**src/rtl/mem_wb_pipe_pkg.sv**
```systemverilog
// Shared widths and ROB age helpers for the MEM->WB pipeline, ROB and issue queue.
package mem_wb_pipe_pkg;

    localparam int unsigned LanesDef  = 2;
    localparam int unsigned DataWDef  = 32;
    localparam int unsigned PregWDef  = 6;
    localparam int unsigned RobWDef   = 5;
    localparam int unsigned RobTagMax = 16;

    // Age is distance from rob_head, modulo the ROB depth; larger age means younger.
    function automatic logic rob_younger(input logic [RobTagMax-1:0] tag,
                                         input logic [RobTagMax-1:0] ref_tag,
                                         input logic [RobTagMax-1:0] head,
                                         input int unsigned          rob_w);
        logic [RobTagMax-1:0] mask;
        logic [RobTagMax-1:0] age_tag;
        logic [RobTagMax-1:0] age_ref;
        mask    = {RobTagMax{1'b1}} >> (RobTagMax - rob_w);
        age_tag = (tag - head) & mask;
        age_ref = (ref_tag - head) & mask;
        return age_tag > age_ref;
    endfunction

endpackage

```
**src/rtl/mem_wb_pipe_if.sv**
```systemverilog
// Handshake, payload and kill-control bundle between completion stage and writeback.
interface mem_wb_pipe_if
    import mem_wb_pipe_pkg::*;
#(
    parameter int unsigned LANES  = LanesDef,
    parameter int unsigned DATA_W = DataWDef,
    parameter int unsigned PREG_W = PregWDef,
    parameter int unsigned ROB_W  = RobWDef
);
    logic [LANES-1:0]        in_valid;
    logic [LANES-1:0]        in_ready;
    logic [LANES-1:0]        in_wen;
    logic [LANES*PREG_W-1:0] in_preg;
    logic [LANES*DATA_W-1:0] in_data;
    logic [LANES*ROB_W-1:0]  in_rob;

    logic [LANES-1:0]        out_valid;
    logic [LANES-1:0]        out_ready;
    logic [LANES-1:0]        out_wen;
    logic [LANES*PREG_W-1:0] out_preg;
    logic [LANES*DATA_W-1:0] out_data;
    logic [LANES*ROB_W-1:0]  out_rob;

    logic                    flush;
    logic                    squash_valid;
    logic [ROB_W-1:0]        squash_rob;
    logic [ROB_W-1:0]        rob_head;

    modport master (
        output in_valid, in_wen, in_preg, in_data, in_rob, out_ready,
        output flush, squash_valid, squash_rob, rob_head,
        input  in_ready, out_valid, out_wen, out_preg, out_data, out_rob
    );

    modport slave (
        input  in_valid, in_wen, in_preg, in_data, in_rob, out_ready,
        input  flush, squash_valid, squash_rob, rob_head,
        output in_ready, out_valid, out_wen, out_preg, out_data, out_rob
    );
endinterface

```
**src/rtl/mem_wb_pipe_wb_skid_lane.sv**
```systemverilog
// Single-lane 2-entry skid register; kill inputs clear the valid of the matching entry.
module wb_skid_lane #(
    parameter int unsigned W = 8
) (
    input  logic         clk,
    input  logic         rstn,
    input  logic         in_valid,
    output logic         in_ready,
    input  logic [W-1:0] in_payload,
    output logic         out_valid,
    input  logic         out_ready,
    output logic [W-1:0] out_payload,
    output logic [W-1:0] skid_payload,
    input  logic         kill_main,
    input  logic         kill_skid,
    input  logic         kill_in
);
    logic         main_valid_q, main_valid_d;
    logic         skid_valid_q, skid_valid_d;
    logic [W-1:0] main_q, main_d;
    logic [W-1:0] skid_q, skid_d;
    logic         in_xfer;

    assign in_ready     = ~skid_valid_q;
    assign out_valid    = main_valid_q;
    assign out_payload  = main_q;
    assign skid_payload = skid_q;
    assign in_xfer      = in_valid & ~skid_valid_q;

    always_comb begin
        main_valid_d = main_valid_q;
        skid_valid_d = skid_valid_q;
        main_d       = main_q;
        skid_d       = skid_q;
        if (out_ready || !main_valid_q) begin
            // An entry leaving main this cycle counts as written back even if killed.
            if (skid_valid_q) begin
                main_d       = skid_q;
                main_valid_d = ~kill_skid;
                skid_valid_d = 1'b0;
            end else if (in_xfer) begin
                main_d       = in_payload;
                main_valid_d = ~kill_in;
            end else begin
                main_valid_d = 1'b0;
            end
        end else begin
            main_valid_d = ~kill_main;
            if (in_xfer) begin
                skid_d       = in_payload;
                skid_valid_d = ~kill_in;
            end else begin
                skid_valid_d = skid_valid_q & ~kill_skid;
            end
        end
    end

    always_ff @(posedge clk or negedge rstn) begin
        if (!rstn) begin
            main_valid_q <= 1'b0;
            skid_valid_q <= 1'b0;
            main_q       <= '0;
            skid_q       <= '0;
        end else begin
            main_valid_q <= main_valid_d;
            skid_valid_q <= skid_valid_d;
            main_q       <= main_d;
            skid_q       <= skid_d;
        end
    end

endmodule

```
**src/rtl/mem_wb_pipe.sv**
```systemverilog
// Multi-lane MEM->WB pipeline register with flush and tag-based squash of younger entries.
module mem_wb_pipe
    import mem_wb_pipe_pkg::*;
#(
    parameter int unsigned LANES  = LanesDef,
    parameter int unsigned DATA_W = DataWDef,
    parameter int unsigned PREG_W = PregWDef,
    parameter int unsigned ROB_W  = RobWDef
) (
    input logic           clk,
    input logic           rstn,
    mem_wb_pipe_if.slave  bus
);
    localparam int unsigned PW = 1 + PREG_W + DATA_W + ROB_W;

    logic [RobTagMax-1:0] sq_tag;
    logic [RobTagMax-1:0] head_tag;

    assign sq_tag   = RobTagMax'(bus.squash_rob);
    assign head_tag = RobTagMax'(bus.rob_head);

    for (genvar i = 0; i < LANES; i++) begin : g_lane
        logic [PW-1:0] in_pl;
        logic [PW-1:0] main_pl;
        logic [PW-1:0] skid_pl;
        logic          kill_main;
        logic          kill_skid;
        logic          kill_in;

        // Payload layout: {wen, preg, data, rob}; rob sits in the low bits.
        assign in_pl = {bus.in_wen[i], bus.in_preg[i*PREG_W +: PREG_W],
                        bus.in_data[i*DATA_W +: DATA_W], bus.in_rob[i*ROB_W +: ROB_W]};

        assign kill_main = bus.flush | (bus.squash_valid &
            rob_younger(RobTagMax'(main_pl[ROB_W-1:0]), sq_tag, head_tag, ROB_W));
        assign kill_skid = bus.flush | (bus.squash_valid &
            rob_younger(RobTagMax'(skid_pl[ROB_W-1:0]), sq_tag, head_tag, ROB_W));
        assign kill_in   = bus.flush | (bus.squash_valid &
            rob_younger(RobTagMax'(in_pl[ROB_W-1:0]), sq_tag, head_tag, ROB_W));

        wb_skid_lane #(
            .W (PW)
        ) u_lane (
            .clk          (clk),
            .rstn         (rstn),
            .in_valid     (bus.in_valid[i]),
            .in_ready     (bus.in_ready[i]),
            .in_payload   (in_pl),
            .out_valid    (bus.out_valid[i]),
            .out_ready    (bus.out_ready[i]),
            .out_payload  (main_pl),
            .skid_payload (skid_pl),
            .kill_main    (kill_main),
            .kill_skid    (kill_skid),
            .kill_in      (kill_in)
        );

        assign bus.out_wen[i]                    = main_pl[PW-1];
        assign bus.out_preg[i*PREG_W +: PREG_W]  = main_pl[PW-2 -: PREG_W];
        assign bus.out_data[i*DATA_W +: DATA_W]  = main_pl[ROB_W +: DATA_W];
        assign bus.out_rob[i*ROB_W +: ROB_W]     = main_pl[ROB_W-1:0];
    end

endmodule

```
**src/flat_wrapper.sv**
```systemverilog
// flat-port wrapper written by rule: the top's interface ports become plain ports
module mem_wb_pipe_flat import mem_wb_pipe_pkg::*;
#(
    parameter int unsigned LANES  = LanesDef,
    parameter int unsigned DATA_W = DataWDef,
    parameter int unsigned PREG_W = PregWDef,
    parameter int unsigned ROB_W  = RobWDef
)
  (clk, rstn, bus_in_valid, bus_in_wen, bus_in_preg, bus_in_data, bus_in_rob, bus_out_ready, bus_flush, bus_squash_valid, bus_squash_rob, bus_rob_head, bus_in_ready, bus_out_valid, bus_out_wen, bus_out_preg, bus_out_data, bus_out_rob);
  mem_wb_pipe_if #(.LANES(LANES), .DATA_W(DATA_W), .PREG_W(PREG_W), .ROB_W(ROB_W)) bus_i ();
  input logic clk;
  input logic rstn;
  input wire logic [$bits(bus_i.in_valid)-1:0] bus_in_valid;
  input wire logic [$bits(bus_i.in_wen)-1:0] bus_in_wen;
  input wire logic [$bits(bus_i.in_preg)-1:0] bus_in_preg;
  input wire logic [$bits(bus_i.in_data)-1:0] bus_in_data;
  input wire logic [$bits(bus_i.in_rob)-1:0] bus_in_rob;
  input wire logic [$bits(bus_i.out_ready)-1:0] bus_out_ready;
  input wire logic [$bits(bus_i.flush)-1:0] bus_flush;
  input wire logic [$bits(bus_i.squash_valid)-1:0] bus_squash_valid;
  input wire logic [$bits(bus_i.squash_rob)-1:0] bus_squash_rob;
  input wire logic [$bits(bus_i.rob_head)-1:0] bus_rob_head;
  output wire logic [$bits(bus_i.in_ready)-1:0] bus_in_ready;
  output wire logic [$bits(bus_i.out_valid)-1:0] bus_out_valid;
  output wire logic [$bits(bus_i.out_wen)-1:0] bus_out_wen;
  output wire logic [$bits(bus_i.out_preg)-1:0] bus_out_preg;
  output wire logic [$bits(bus_i.out_data)-1:0] bus_out_data;
  output wire logic [$bits(bus_i.out_rob)-1:0] bus_out_rob;
  assign bus_i.in_valid = bus_in_valid;
  assign bus_i.in_wen = bus_in_wen;
  assign bus_i.in_preg = bus_in_preg;
  assign bus_i.in_data = bus_in_data;
  assign bus_i.in_rob = bus_in_rob;
  assign bus_i.out_ready = bus_out_ready;
  assign bus_i.flush = bus_flush;
  assign bus_i.squash_valid = bus_squash_valid;
  assign bus_i.squash_rob = bus_squash_rob;
  assign bus_i.rob_head = bus_rob_head;
  assign bus_in_ready = bus_i.in_ready;
  assign bus_out_valid = bus_i.out_valid;
  assign bus_out_wen = bus_i.out_wen;
  assign bus_out_preg = bus_i.out_preg;
  assign bus_out_data = bus_i.out_data;
  assign bus_out_rob = bus_i.out_rob;
  mem_wb_pipe #(.LANES(LANES), .DATA_W(DATA_W), .PREG_W(PREG_W), .ROB_W(ROB_W)) u_core (.clk(clk), .rstn(rstn), .bus(bus_i));
endmodule
```
**config.mk**
```make
export PLATFORM = asap7
export DESIGN_NAME = mem_wb_pipe_flat
export DESIGN_NICKNAME = d
export VERILOG_FILES = /design/src/rtl/mem_wb_pipe_pkg.sv /design/src/rtl/mem_wb_pipe_if.sv /design/src/rtl/mem_wb_pipe_wb_skid_lane.sv /design/src/rtl/mem_wb_pipe.sv /design/src/flat_wrapper.sv
export SDC_FILE = /design/constraint.sdc
export NUM_CORES = 1
export LEC_CHECK = 0
export ABC_AREA = 1
export BUFFER_PORTS_ARGS = -buffer_cell BUFx2_ASAP7_75t_R
export CAP_MARGIN = 30
export CORE_ASPECT_RATIO = 0.75
export CORE_MARGIN = 0.5
export CORE_UTILIZATION = 35
export CORNER = BC
export DETAILED_ROUTE_END_ITERATION = 8
export RECOVER_POWER = 25
export SLEW_MARGIN = 10
export SYNTH_ARGS = -nofsm -noshare
export SYNTH_HDL_FRONTEND = slang
export SYNTH_SLANG_ARGS = --single-unit
```
**constraint.sdc**
```tcl
# times in ps, capacitances in fF
create_clock -name clk -period 400 [get_ports clk]
set_input_delay 80 -clock clk [delete_from_list [all_inputs] [get_ports clk]]
set_output_delay 80 -clock clk [all_outputs]
set_load 0.5 [all_outputs]
```
* Yosys cells after proc, flatten, opt, wreduce, memory -nomap -nowiden
Cells that the tools add are included.
Operators by class: div/mod/pow operators 0, reductions and logical operators 10, mux-type cells 14, shifts and indexed selects 0, magnitude comparators 6, equal/unequal tests 0, bitwise logic cells 26, multiply operators 0, $add $sub $neg 7
Operators with widths (number):
- 44-bit 2-to-1 mux | 4
- 5-bit subtractor | 7
- 5-bit greater-than comparator | 6
- 1-bit bitwise AND | 10
- 1-bit 2-to-1 mux | 10
- 1-bit NOT | 10
- 2-bit AND reduction | 4
- 1-bit bitwise OR | 6
- 2-bit nonzero test | 2
- 1-bit zero test | 2
- 1-bit logical OR | 2
Word-level totals: register bits 180, bits in latches 0, memories 0, output and inout port bits 92, input port bits 106, bits in read-only memories 0, word-level logic and storage cells 71, RAM bits 0

* Longest topological paths before layout
Gate-level depths: netlist of run 1.
depth in word-level cells 8, depth in mapped cells 14, gate-level depth less buffers 12

* Modules after synthesis
A second synthesis of run 1 with hierarchy kept.
Unflattened totals: cells, all modules 1285, area total of the unflattened synthesis 171.767 um^2
By module, submodules not included:
- wb_skid_lane | area an instance 74.314 um^2, cells each 539, seq. area each 34.117 um^2, instances 2
- mem_wb_pipe | area an instance 23.138 um^2, cells each 207, seq. area each 0.000 um^2, instances 1

* Worst setup path after synthesis of run 1
No wires, ideal clock.
path type input-to-reg, from in bus_rob_head[0], to reg u_core.g_lane[0].u_lane.skid_valid_q, path buffers 3, stages 13, required time 385.3 ps, slack 63.6 ps, setup time 14.7 ps, arrival time 321.7 ps, path through BUFx3 -> BUFx4f -> NAND2x1 -> FAx1 -> FAx1 -> INVx1 -> BUFx2 -> AOI22x1 -> OAI21x1 -> AOI21x1 -> NAND2x1 -> AOI21x1 -> OA21x2
On the way: word-level cells in the longest chain between the ends 8, elaborated cells on any way between the ends 14, classes of those cells add/sub: 3; order compare: 2; mux: 2; bitwise: 7
Ends and longest elaborated chain:
- start: declaration | line flat_wrapper.sv:22 | input wire logic [$bits(bus_i.rob_head)-1:0] bus_rob_head;
- 5-bit subtractor (on tied branches) | line mem_wb_pipe_pkg.sv:19, mem_wb_pipe_pkg.sv:20
- 5-bit greater-than comparator | line mem_wb_pipe_pkg.sv:21 | return age_tag > age_ref;
- 1-bit bitwise AND | line mem_wb_pipe.sv:36 | assign kill_skid = bus.flush | (bus.squash_valid &
- 1-bit bitwise OR | line mem_wb_pipe.sv:36
- 1-bit NOT | line mem_wb_pipe_wb_skid_lane.sv:53 | skid_valid_d = skid_valid_q & ~kill_skid;
- 1-bit bitwise AND | line mem_wb_pipe_wb_skid_lane.sv:53
- 1-bit 2-to-1 mux (*) | line mem_wb_pipe_wb_skid_lane.sv:49 | if (in_xfer) begin
- 1-bit 2-to-1 mux (*) | line mem_wb_pipe_wb_skid_lane.sv:35 | if (out_ready || !main_valid_q) begin
- named net u_core.g_lane[0].u_lane.skid_valid_d | line mem_wb_pipe_wb_skid_lane.sv:19 | logic skid_valid_q, skid_valid_d;
- end signal: assignment | line mem_wb_pipe_wb_skid_lane.sv:66 | skid_valid_q <= skid_valid_d;
- end: declaration | line mem_wb_pipe_wb_skid_lane.sv:19
The timed path passes the listed nets; every way through them passes the cells marked *. A chain may end at the register's enable or synchronous reset.

* Worst setup path after layout of run 1
from in bus_rob_head[0], to reg u_core.g_lane[0].u_lane.main_valid_q
On the way: word-level cells in the longest chain between the ends 8, elaborated cells on any way between the ends 19, classes of those cells add/sub: 4; order compare: 3; mux: 3; bitwise: 9
Ends and longest elaborated chain:
- 5-bit subtractor (on tied branches) | line mem_wb_pipe_pkg.sv:19, mem_wb_pipe_pkg.sv:20
- 5-bit greater-than comparator | line mem_wb_pipe_pkg.sv:21
- 1-bit bitwise AND | line mem_wb_pipe.sv:38 | assign kill_in = bus.flush | (bus.squash_valid &
- 1-bit bitwise OR | line mem_wb_pipe.sv:38
- 1-bit NOT | line mem_wb_pipe_wb_skid_lane.sv:43 | main_valid_d = ~kill_in;
- 1-bit 2-to-1 mux | line mem_wb_pipe_wb_skid_lane.sv:41 | end else if (in_xfer) begin
- 1-bit 2-to-1 mux | line mem_wb_pipe_wb_skid_lane.sv:37 | if (skid_valid_q) begin
- 1-bit 2-to-1 mux (*) | line mem_wb_pipe_wb_skid_lane.sv:35
- named net u_core.g_lane[0].u_lane.main_valid_d | line mem_wb_pipe_wb_skid_lane.sv:18 | logic main_valid_q, main_valid_d;
- end signal: assignment | line mem_wb_pipe_wb_skid_lane.sv:65 | main_valid_q <= main_valid_d;
- end: declaration | line mem_wb_pipe_wb_skid_lane.sv:18
Marked as above.

==> flow_summary.yaml, run 1 <==
power:
  vdd_drop_max_mv: 4.57
  p_leak_nw: 85.6
  power_density_nw_per_um2: 15600
clock_network:
  post_cts_resized: 0
  cts-buffers-inserted: 17
  clk_latency_ps: 63
  holdBufCountCts: 0
  cts-htree-levels: 4
  cts_setup_buffers: 0
  path_clk_slew_ps: 14
  cts_tree: "built"
  ctsRootBufferMaster: "BUFx8"
  clock_path_buffers: 2
  cts_sinks: 180
critical_path:
  rrSetupSlack_ps: 121
  critPathLaunchType: "input pin"
  critPathSlowestCell: "FAx1"
  cp.required_ps: 441
  path_class: "input pin to flip-flop"
  cp_num_buf_inv: 3
  r2r_cells: 11
  r2r_end: "u_core.g_lane[0].u_lane.out_valid"
  cp_slowest_stage_delay_ps: 55
  crit_family: "adder cells"
  r2r_start: "u_core.g_lane[0].u_lane.skid_payload[0]"
  crit_chain: "BUFx2 > BUFx3 > AND2x2 > FAx1 > INVx1 > FAx1 > AOI22x1 > OAI21x1 > AOI21x1 > NAND2x1 > AOI21x1 > OAI21x1 > NAND2x1"
  cp_max_fo: 8
  endpoint_kind: "flip-flop"
  critPathArrivalTime_ps: 330
hold_path:
  whs_path_depth: 2
  hold_path_class: "input pin to flip-flop"
  holdPathEnd: "u_core.g_lane[0].u_lane.skid_payload[30]"
  min_from: "bus_in_data[25]"
final_layout:
  final_nets: 1553
  num_antenna_cells: 0
  drive_gt1_frac: 0.266
  mostFrequentLayoutCell: "BUFx2"
  layout_common_cells: "203 x BUFx2, 197 x NOR2x1, 181 x AO21x1"
  final_util: 0.431
  area_growth_pct: 20.9
sta:
  hold_viol: 0
  finalWorstSetupSlack_ps: 111
  worst_pin_slew_ps: 308
  slew_headroom: 0.0368
  finalCritPeriodShare: 0.722
  slew_violations: 0
  tns_ps: 0
  layout_min_cycle_time_ps: 289
  rsz0062_at_grt: "false"
  finalSetupViolations: 0
  finClkSkew_ps: 4.91
  max_clock_freq_ghz: 3.46
drt:
  num_vias: 10158
  drt_iter0_markers: 202
  ant_nets: 0
  drc: 0
  routed_via_density: 6.45
  wl_per_cell_um: 1.91
  wl_um: 3010
  m3WireLength_um: 1340
  routed.top_layer: "M5"
  wl_m2_um: 1310
  drtPass1Iterations: 3
  m4_length_um: 229
floorplanning:
  start_util: 0.356
  die_area_um2: 466
  dieWidth_um: 24.8
  core.rowCount: 65
  die_h_um: 18.8
  num_io_pins: 198
  core_um2: 416
synthesis:
  ys_ff_latch: 180
  ys_warn_count: 1
  syn_area_per_cell_um2: 0.137
  synthDistinctLibCells: 27
  netlist_instances: 1084
  netlist_area_um2: 148
  ys_seq_area_frac: 0.460
global_route:
  grt_pass1_vias: 9351
  grt_max_degree: 92
  grt_pass1_wl_um: 4780
  grt_usage: 0.0802
  grt_overflow: 0
run:
  max_cap_violations: 0
placement:
  post-place-ws_ps: 55.6
  port_buffers: 197
  hpwl_um: 2110
  gp_congestion: 0.555
status:
  status: "finished clean"
## per-stage QoR
| stage | cell area, µm² | cells | hold slack [ps] | power, mW |
|---|---|---|---|---|
| floorplan | 156 | 1263 | 47.4 | 1.86 |
| global placement | 172 | 1542 | 47.9 | 2.03 |
| detailed placement | 172 | 1542 | 48.3 | 2.04 |
| CTS | 179 | 1574 | 28.2 | 2.82 |
| global route | 179 | 1574 | 28.1 | 2.89 |
| finish | 179 | 1574 | 30.8 | 2.80 |
## flip-flops by register name (all words and copies together), names as in the netlist
signal / count
u_core.g_lane.u_lane.out_valid: 2
u_core.g_lane.u_lane.skid_payload: 88
u_core.g_lane.u_lane.skid_valid_q: 2
u_core.g_lane.u_lane.out_payload: 88
## logic make-up (layout without fill, tap and decap cells)
kind of cell / count (synthesis) / after routing / share of synthesized area
XOR/XNOR: 33 / 33 / 0.0359
other: 1 / 180 / 0.000295
AND/OR/NAND/NOR: 335 / 335 / 0.200
AO/OA/AOI/OAI: 313 / 313 / 0.203
buffers and inverters: 204 / 385 / 0.0765
adder cells (fa/ha/maj): 18 / 18 / 0.0238
flip-flops: 180 / 180 / 0.460
## worst register-to-register path, stage by stage (launching register included)
cell and delay (ps):
DFFASRHQNx1 54, AND2x2 25, FAx1 29, INVx1 16
FAx1 55, AOI22x1 22, OAI21x1 13, AOI21x1 11
NAND2x1 9, AOI21x1 12, OAI21x1 9, NAND2x1 9
## layer usage
metal | vias to the layer above | GRT usage
M6 | 0 | 0
M2 | 5679 | 0.199
M3 | 472 | 0.141
M1 | 3861 | -
M4 | 146 | 0.0296
M7 | - | 0
M5 | 0 | 0.0277
## how the worst max path moves through the flow
| stage | start | end | slack, ps | cells after the start |
|---|---|---|---|---|
| 2_1_floorplan | bus_rob_head[0] | u_core.g_lane[0].u_lane.skid_valid_q | 64 | 13 |
| 3_3_place_gp | bus_rob_head[0] | u_core.g_lane[0].u_lane.out_valid | 60 | 13 |
| 3_5_place_dp | bus_rob_head[0] | u_core.g_lane[0].u_lane.out_valid | 56 | 13 |
| 4_1_cts | bus_rob_head[0] | u_core.g_lane[0].u_lane.out_valid | 114 | 13 |
| 5_1_grt | bus_rob_head[0] | u_core.g_lane[0].u_lane.out_valid | 103 | 13 |
| 6_report | bus_rob_head[0] | u_core.g_lane[0].u_lane.out_valid | 111 | 13 |
## layout make-up
type	count	area, µm²
fillers	2137	237
multi-input cells	699	68.8
flip-flops and latches	180	68.2
repair buffers	218	16.7
tie cells	180	7.87
clock buffers	24	6.50
inverters	135	6.07
well taps	130	3.79
clock inverters	8	1.15
## Yosys cell counts
| cell type | count | share of area |
|---|---|---|
| AO21x1 | 181 | 0.11 |
| NOR2x1 | 197 | 0.12 |
| XNOR2x1 | 1 | 0.0012 |
| OA21x2 | 91 | 0.063 |
| NAND2x1 | 127 | 0.075 |
| INVx5 | 1 | 0.00069 |
| AND2x2 | 3 | 0.0018 |
| BUFx3 | 4 | 0.0024 |
| INVx2 | 2 | 0.00079 |
| TIEHIx1 | 1 | 0.00030 |
| BUFx4f | 1 | 0.00079 |
| XOR2x1 | 1 | 0.0012 |
| AOI22x1 | 5 | 0.0049 |
| BUFx2 | 62 | 0.030 |
| DFFASRHQNx1 | 180 | 0.46 |
| BUFx6f | 2 | 0.0020 |
| MAJx2 | 2 | 0.0018 |
| OR2x2 | 1 | 0.00059 |
| XOR2x2 | 23 | 0.025 |
| OAI21x1 | 14 | 0.011 |
| INVx6 | 1 | 0.00079 |
| INVx1 | 131 | 0.039 |
| FAx1 | 16 | 0.022 |
| AND3x1 | 2 | 0.0012 |
| AOI21x1 | 22 | 0.017 |
| NAND3x1 | 5 | 0.0054 |
| XNOR2x2 | 8 | 0.0087 |
## power by group
group / switching [mW] / total (mW) / leakage, nW / internal (mW)
clock: 0.300 / 0.774 / 7.00 / 0.474
combinational: 0.412 / 0.906 / 57.1 / 0.494
sequential: 0.194 / 1.12 / 21.5 / 0.925
No activity file was read; power rests on OpenSTA's default activity.
==> run 2, diff against run 1 <==
ABC_AREA = 0   (was 1)
clock period = 250 ps   (was 400 ps; I/O delays follow)
==> run 2 against run 1 <==
  * The run now ends with setup timing unresolved
  * Synthesized area decreased by 6.1%
  * Via count shrank 2.6%
  * Synthesized cell count is 14% lower
  * Clock skew rose by 0.37 ps
  * Sequential power increased by 64%
  * Die area down 5.8%
  * Clock power increased by 55%
  * Critical path type is now flip-flop to flip-flop
==> flow_summary.yaml, run 2 <==
status:
  status: "finished, violations left"
  violations: "setup timing"
power:
  power_density_nw_per_um2: 25700
  p_leak_nw: 87.6
  vdd_drop_max_mv: 9.21
  power.total_mw: 4.53
critical_path:
  cp.required_ps: 295
  cp-endpoint: "u_core.g_lane[1].u_lane.out_valid"
  critPathArrivalTime_ps: 313
  r2r_cells: 11
  crit_start: "u_core.g_lane[1].u_lane.out_payload[0]"
  r2r_start: "u_core.g_lane[1].u_lane.out_payload[0]"
  endpoint_kind: "flip-flop"
  cp_max_fo: 2
  rrSetupSlack_ps: -19
  critPathLaunchType: "flip-flop"
  path_class: "flip-flop to flip-flop"
  r2r_end: "u_core.g_lane[1].u_lane.out_valid"
clock_network:
  clock_path_buffers: 2
  clk_latency_ps: 62
  cts_sinks: 180
  cts_tree: "built"
  cts-buffers-inserted: 17
  cts-htree-levels: 4
  ctsRootBufferMaster: "BUFx8"
  path_clk_slew_ps: 13
global_route:
  grt_usage: 0.0821
  grt_pass1_vias: 9322
  grt_overflow: 0
  grt_pass1_wl_um: 4670
  grt_max_degree: 86
sta:
  rsz0062_at_grt: "true"
  finClkSkew_ps: 5.28
  layout_min_cycle_time_ps: 269
  tns_ps: -26.1
  finalSetupViolations: 4
  finalCritPeriodShare: 1.07
  finalWorstSetupSlack_ps: -18.6
  max_clock_freq_ghz: 3.72
  hold_viol: 0
  slew_violations: 0
  fin_hold_ws_ps: 3.16
  slew_headroom: 0.462
  worst_pin_slew_ps: 172
drt:
  m3WireLength_um: 1340
  num_vias: 9894
  m4_length_um: 192
  wl_per_cell_um: 1.91
  routed.top_layer: "M5"
  wl_m2_um: 1180
  routed_via_density: 6.60
  wl_um: 2860
  ant_nets: 0
  drtPass1Iterations: 4
  drt_iter0_markers: 242
  drc: 0
floorplanning:
  die_h_um: 18.3
  num_io_pins: 198
  core_um2: 390
  dieWidth_um: 24.0
  die_area_um2: 439
  core.rowCount: 63
  start_util: 0.356
synthesis:
  yosysTopAreaCell: "DFFASRHQNx1"
  synthDistinctLibCells: 33
  netlist_area_um2: 139
  synth_compound_area_frac: 0.228
  synth_adder_area_share: 0.0489
  ys_ff_latch: 180
  synth_xor_area_frac: 0.0288
  yosys-top-cells-count: "180 x DFFASRHQNx1, 122 x INVx1, 94 x AO21x1, 94 x NAND2x1, 94 x NOR2x1"
  ys_warn_count: 1
  async_flop_share: 1.00
  ys.flop_type: "DFFASRHQNx1"
  yosys-top-cells-area: "DFFASRHQNx1 49%, OA211x2 7.5%, AOI21x1 7.5%"
  syn_area_per_cell_um2: 0.149
  ys_seq_area_frac: 0.490
  synth_most_common_cell: "DFFASRHQNx1"
  yosys.area_share.simple: 0.129
  yosysTopAreaCellShare: 0.490
  synth_comb_area_leader: "compound AO/OA/AOI/OAI gates"
  netlist_instances: 935
placement:
  gp_congestion: 0.528
  post-place-ws_ps: -46.5
  place_area_um2: 166
  hpwl_um: 2030
  port_buffers: 197
final_layout:
  num_antenna_cells: 0
  filler_cell_count: 1957
  drive_gt1_frac: 0.361
  final_nets: 1483
  layout_common_cells: "235 x BUFx2, 180 x DFFASRHQNx1, 180 x TIEHIx1"
  area_growth_pct: 26.7
  mostFrequentLayoutCell: "BUFx2"
  design_area_um2: 176
run:
  max_cap_violations: 0
hold_path:
  hold_path_class: "input pin to flip-flop"
  min_from: "bus_in_data[39]"
run 2: changes by cell type in the layout (fill, tap and decap cells not counted), sizes merged, moves of 5 or more:
cell,delta
OA21,-86
XNOR2,+12
AOI21,+67
XOR2,-20
OAI21,-12
BUF,+72
OR3,+6
AO21,-86
NAND3,-5
MAJ,+25
INV,-8
OA211,+90
NAND2,-33
NOR2,-103
run 2: metrics by stage:
step	instances	utilization
after global placement	1431	0.426
after CTS	1496	0.451
after floorplan	1114	-
after detailed placement	1431	0.426
after global routing	1500	0.451
final	1500	0.451
run 2: power breakdown:
part           internal, mW  switching (mW)
Sequential             1.55           0.292
Combinational         0.848           0.635
Clock                 0.706           0.497
run 2: final cells by class:
class | instances | area, µm² | share of cell area
flip-flops and latches | 180 | 68.2 | 0.387
multi-input cells | 565 | 60.6 | 0.344
repair buffers | 294 | 22.9 | 0.130
tie cells | 180 | 7.87 | 0.0447
clock buffers | 20 | 5.89 | 0.0334
inverters | 123 | 5.51 | 0.0313
well taps | 126 | 3.67 | 0.0208
clock inverters | 12 | 1.55 | 0.00877
run 2: metal layers:
layer  global-route usage  vias to the layer above
M7                      0                        -
M6                      0                        0
M5                 0.0313                        0
M4                 0.0290                      159
M3                  0.151                      440
M2                  0.196                     5595
M1                      -                     3700
run 2: logic make-up (layout without fill, tap and decap cells):
group / count (synthesis) / count (layout)
compound gates: 292 / 292
xor+xnor: 25 / 25
fa+ha+maj: 43 / 43
buf+inv: 189 / 449
flops: 180 / 180
other cells: 1 / 180
simple gates: 205 / 205
run 2: worst min path at each step:
| stage | endpoint | depth (start not counted) |
|---|---|---|
| after global placement | u_core.g_lane[1].u_lane.out_payload[38] | 1 |
| final | u_core.g_lane[1].u_lane.skid_payload[12] | 2 |
| after floorplan | u_core.g_lane[0].u_lane.out_payload[0] | 0 |
| after detailed placement | u_core.g_lane[0].u_lane.out_payload[10] | 1 |
| after global routing | u_core.g_lane[1].u_lane.skid_payload[32] | 2 |
| after CTS | u_core.g_lane[1].u_lane.skid_payload[9] | 2 |
run 2: worst max-delay path: stages (launching register included):
cell and delay, ps:
DFFASRHQNx1 45, NAND2x1 16, FAx1 21, FAx1 20
INVx1 13, FAx1 19, XNOR2x2 26, XNOR2x2 25
OA22x2 19, AOI22x1 10, OA211x2 20, AO211x2 16
run 2: repair_timing:
item                                    CTS  global route
endpoints found under the setup margin    5             5
hold buffers                             32             1
hold endpoints to repair                 32             1
gates cloned                              0             0
setup buffers                             1             3
resized for setup                         0             4
pin swaps                                15            10
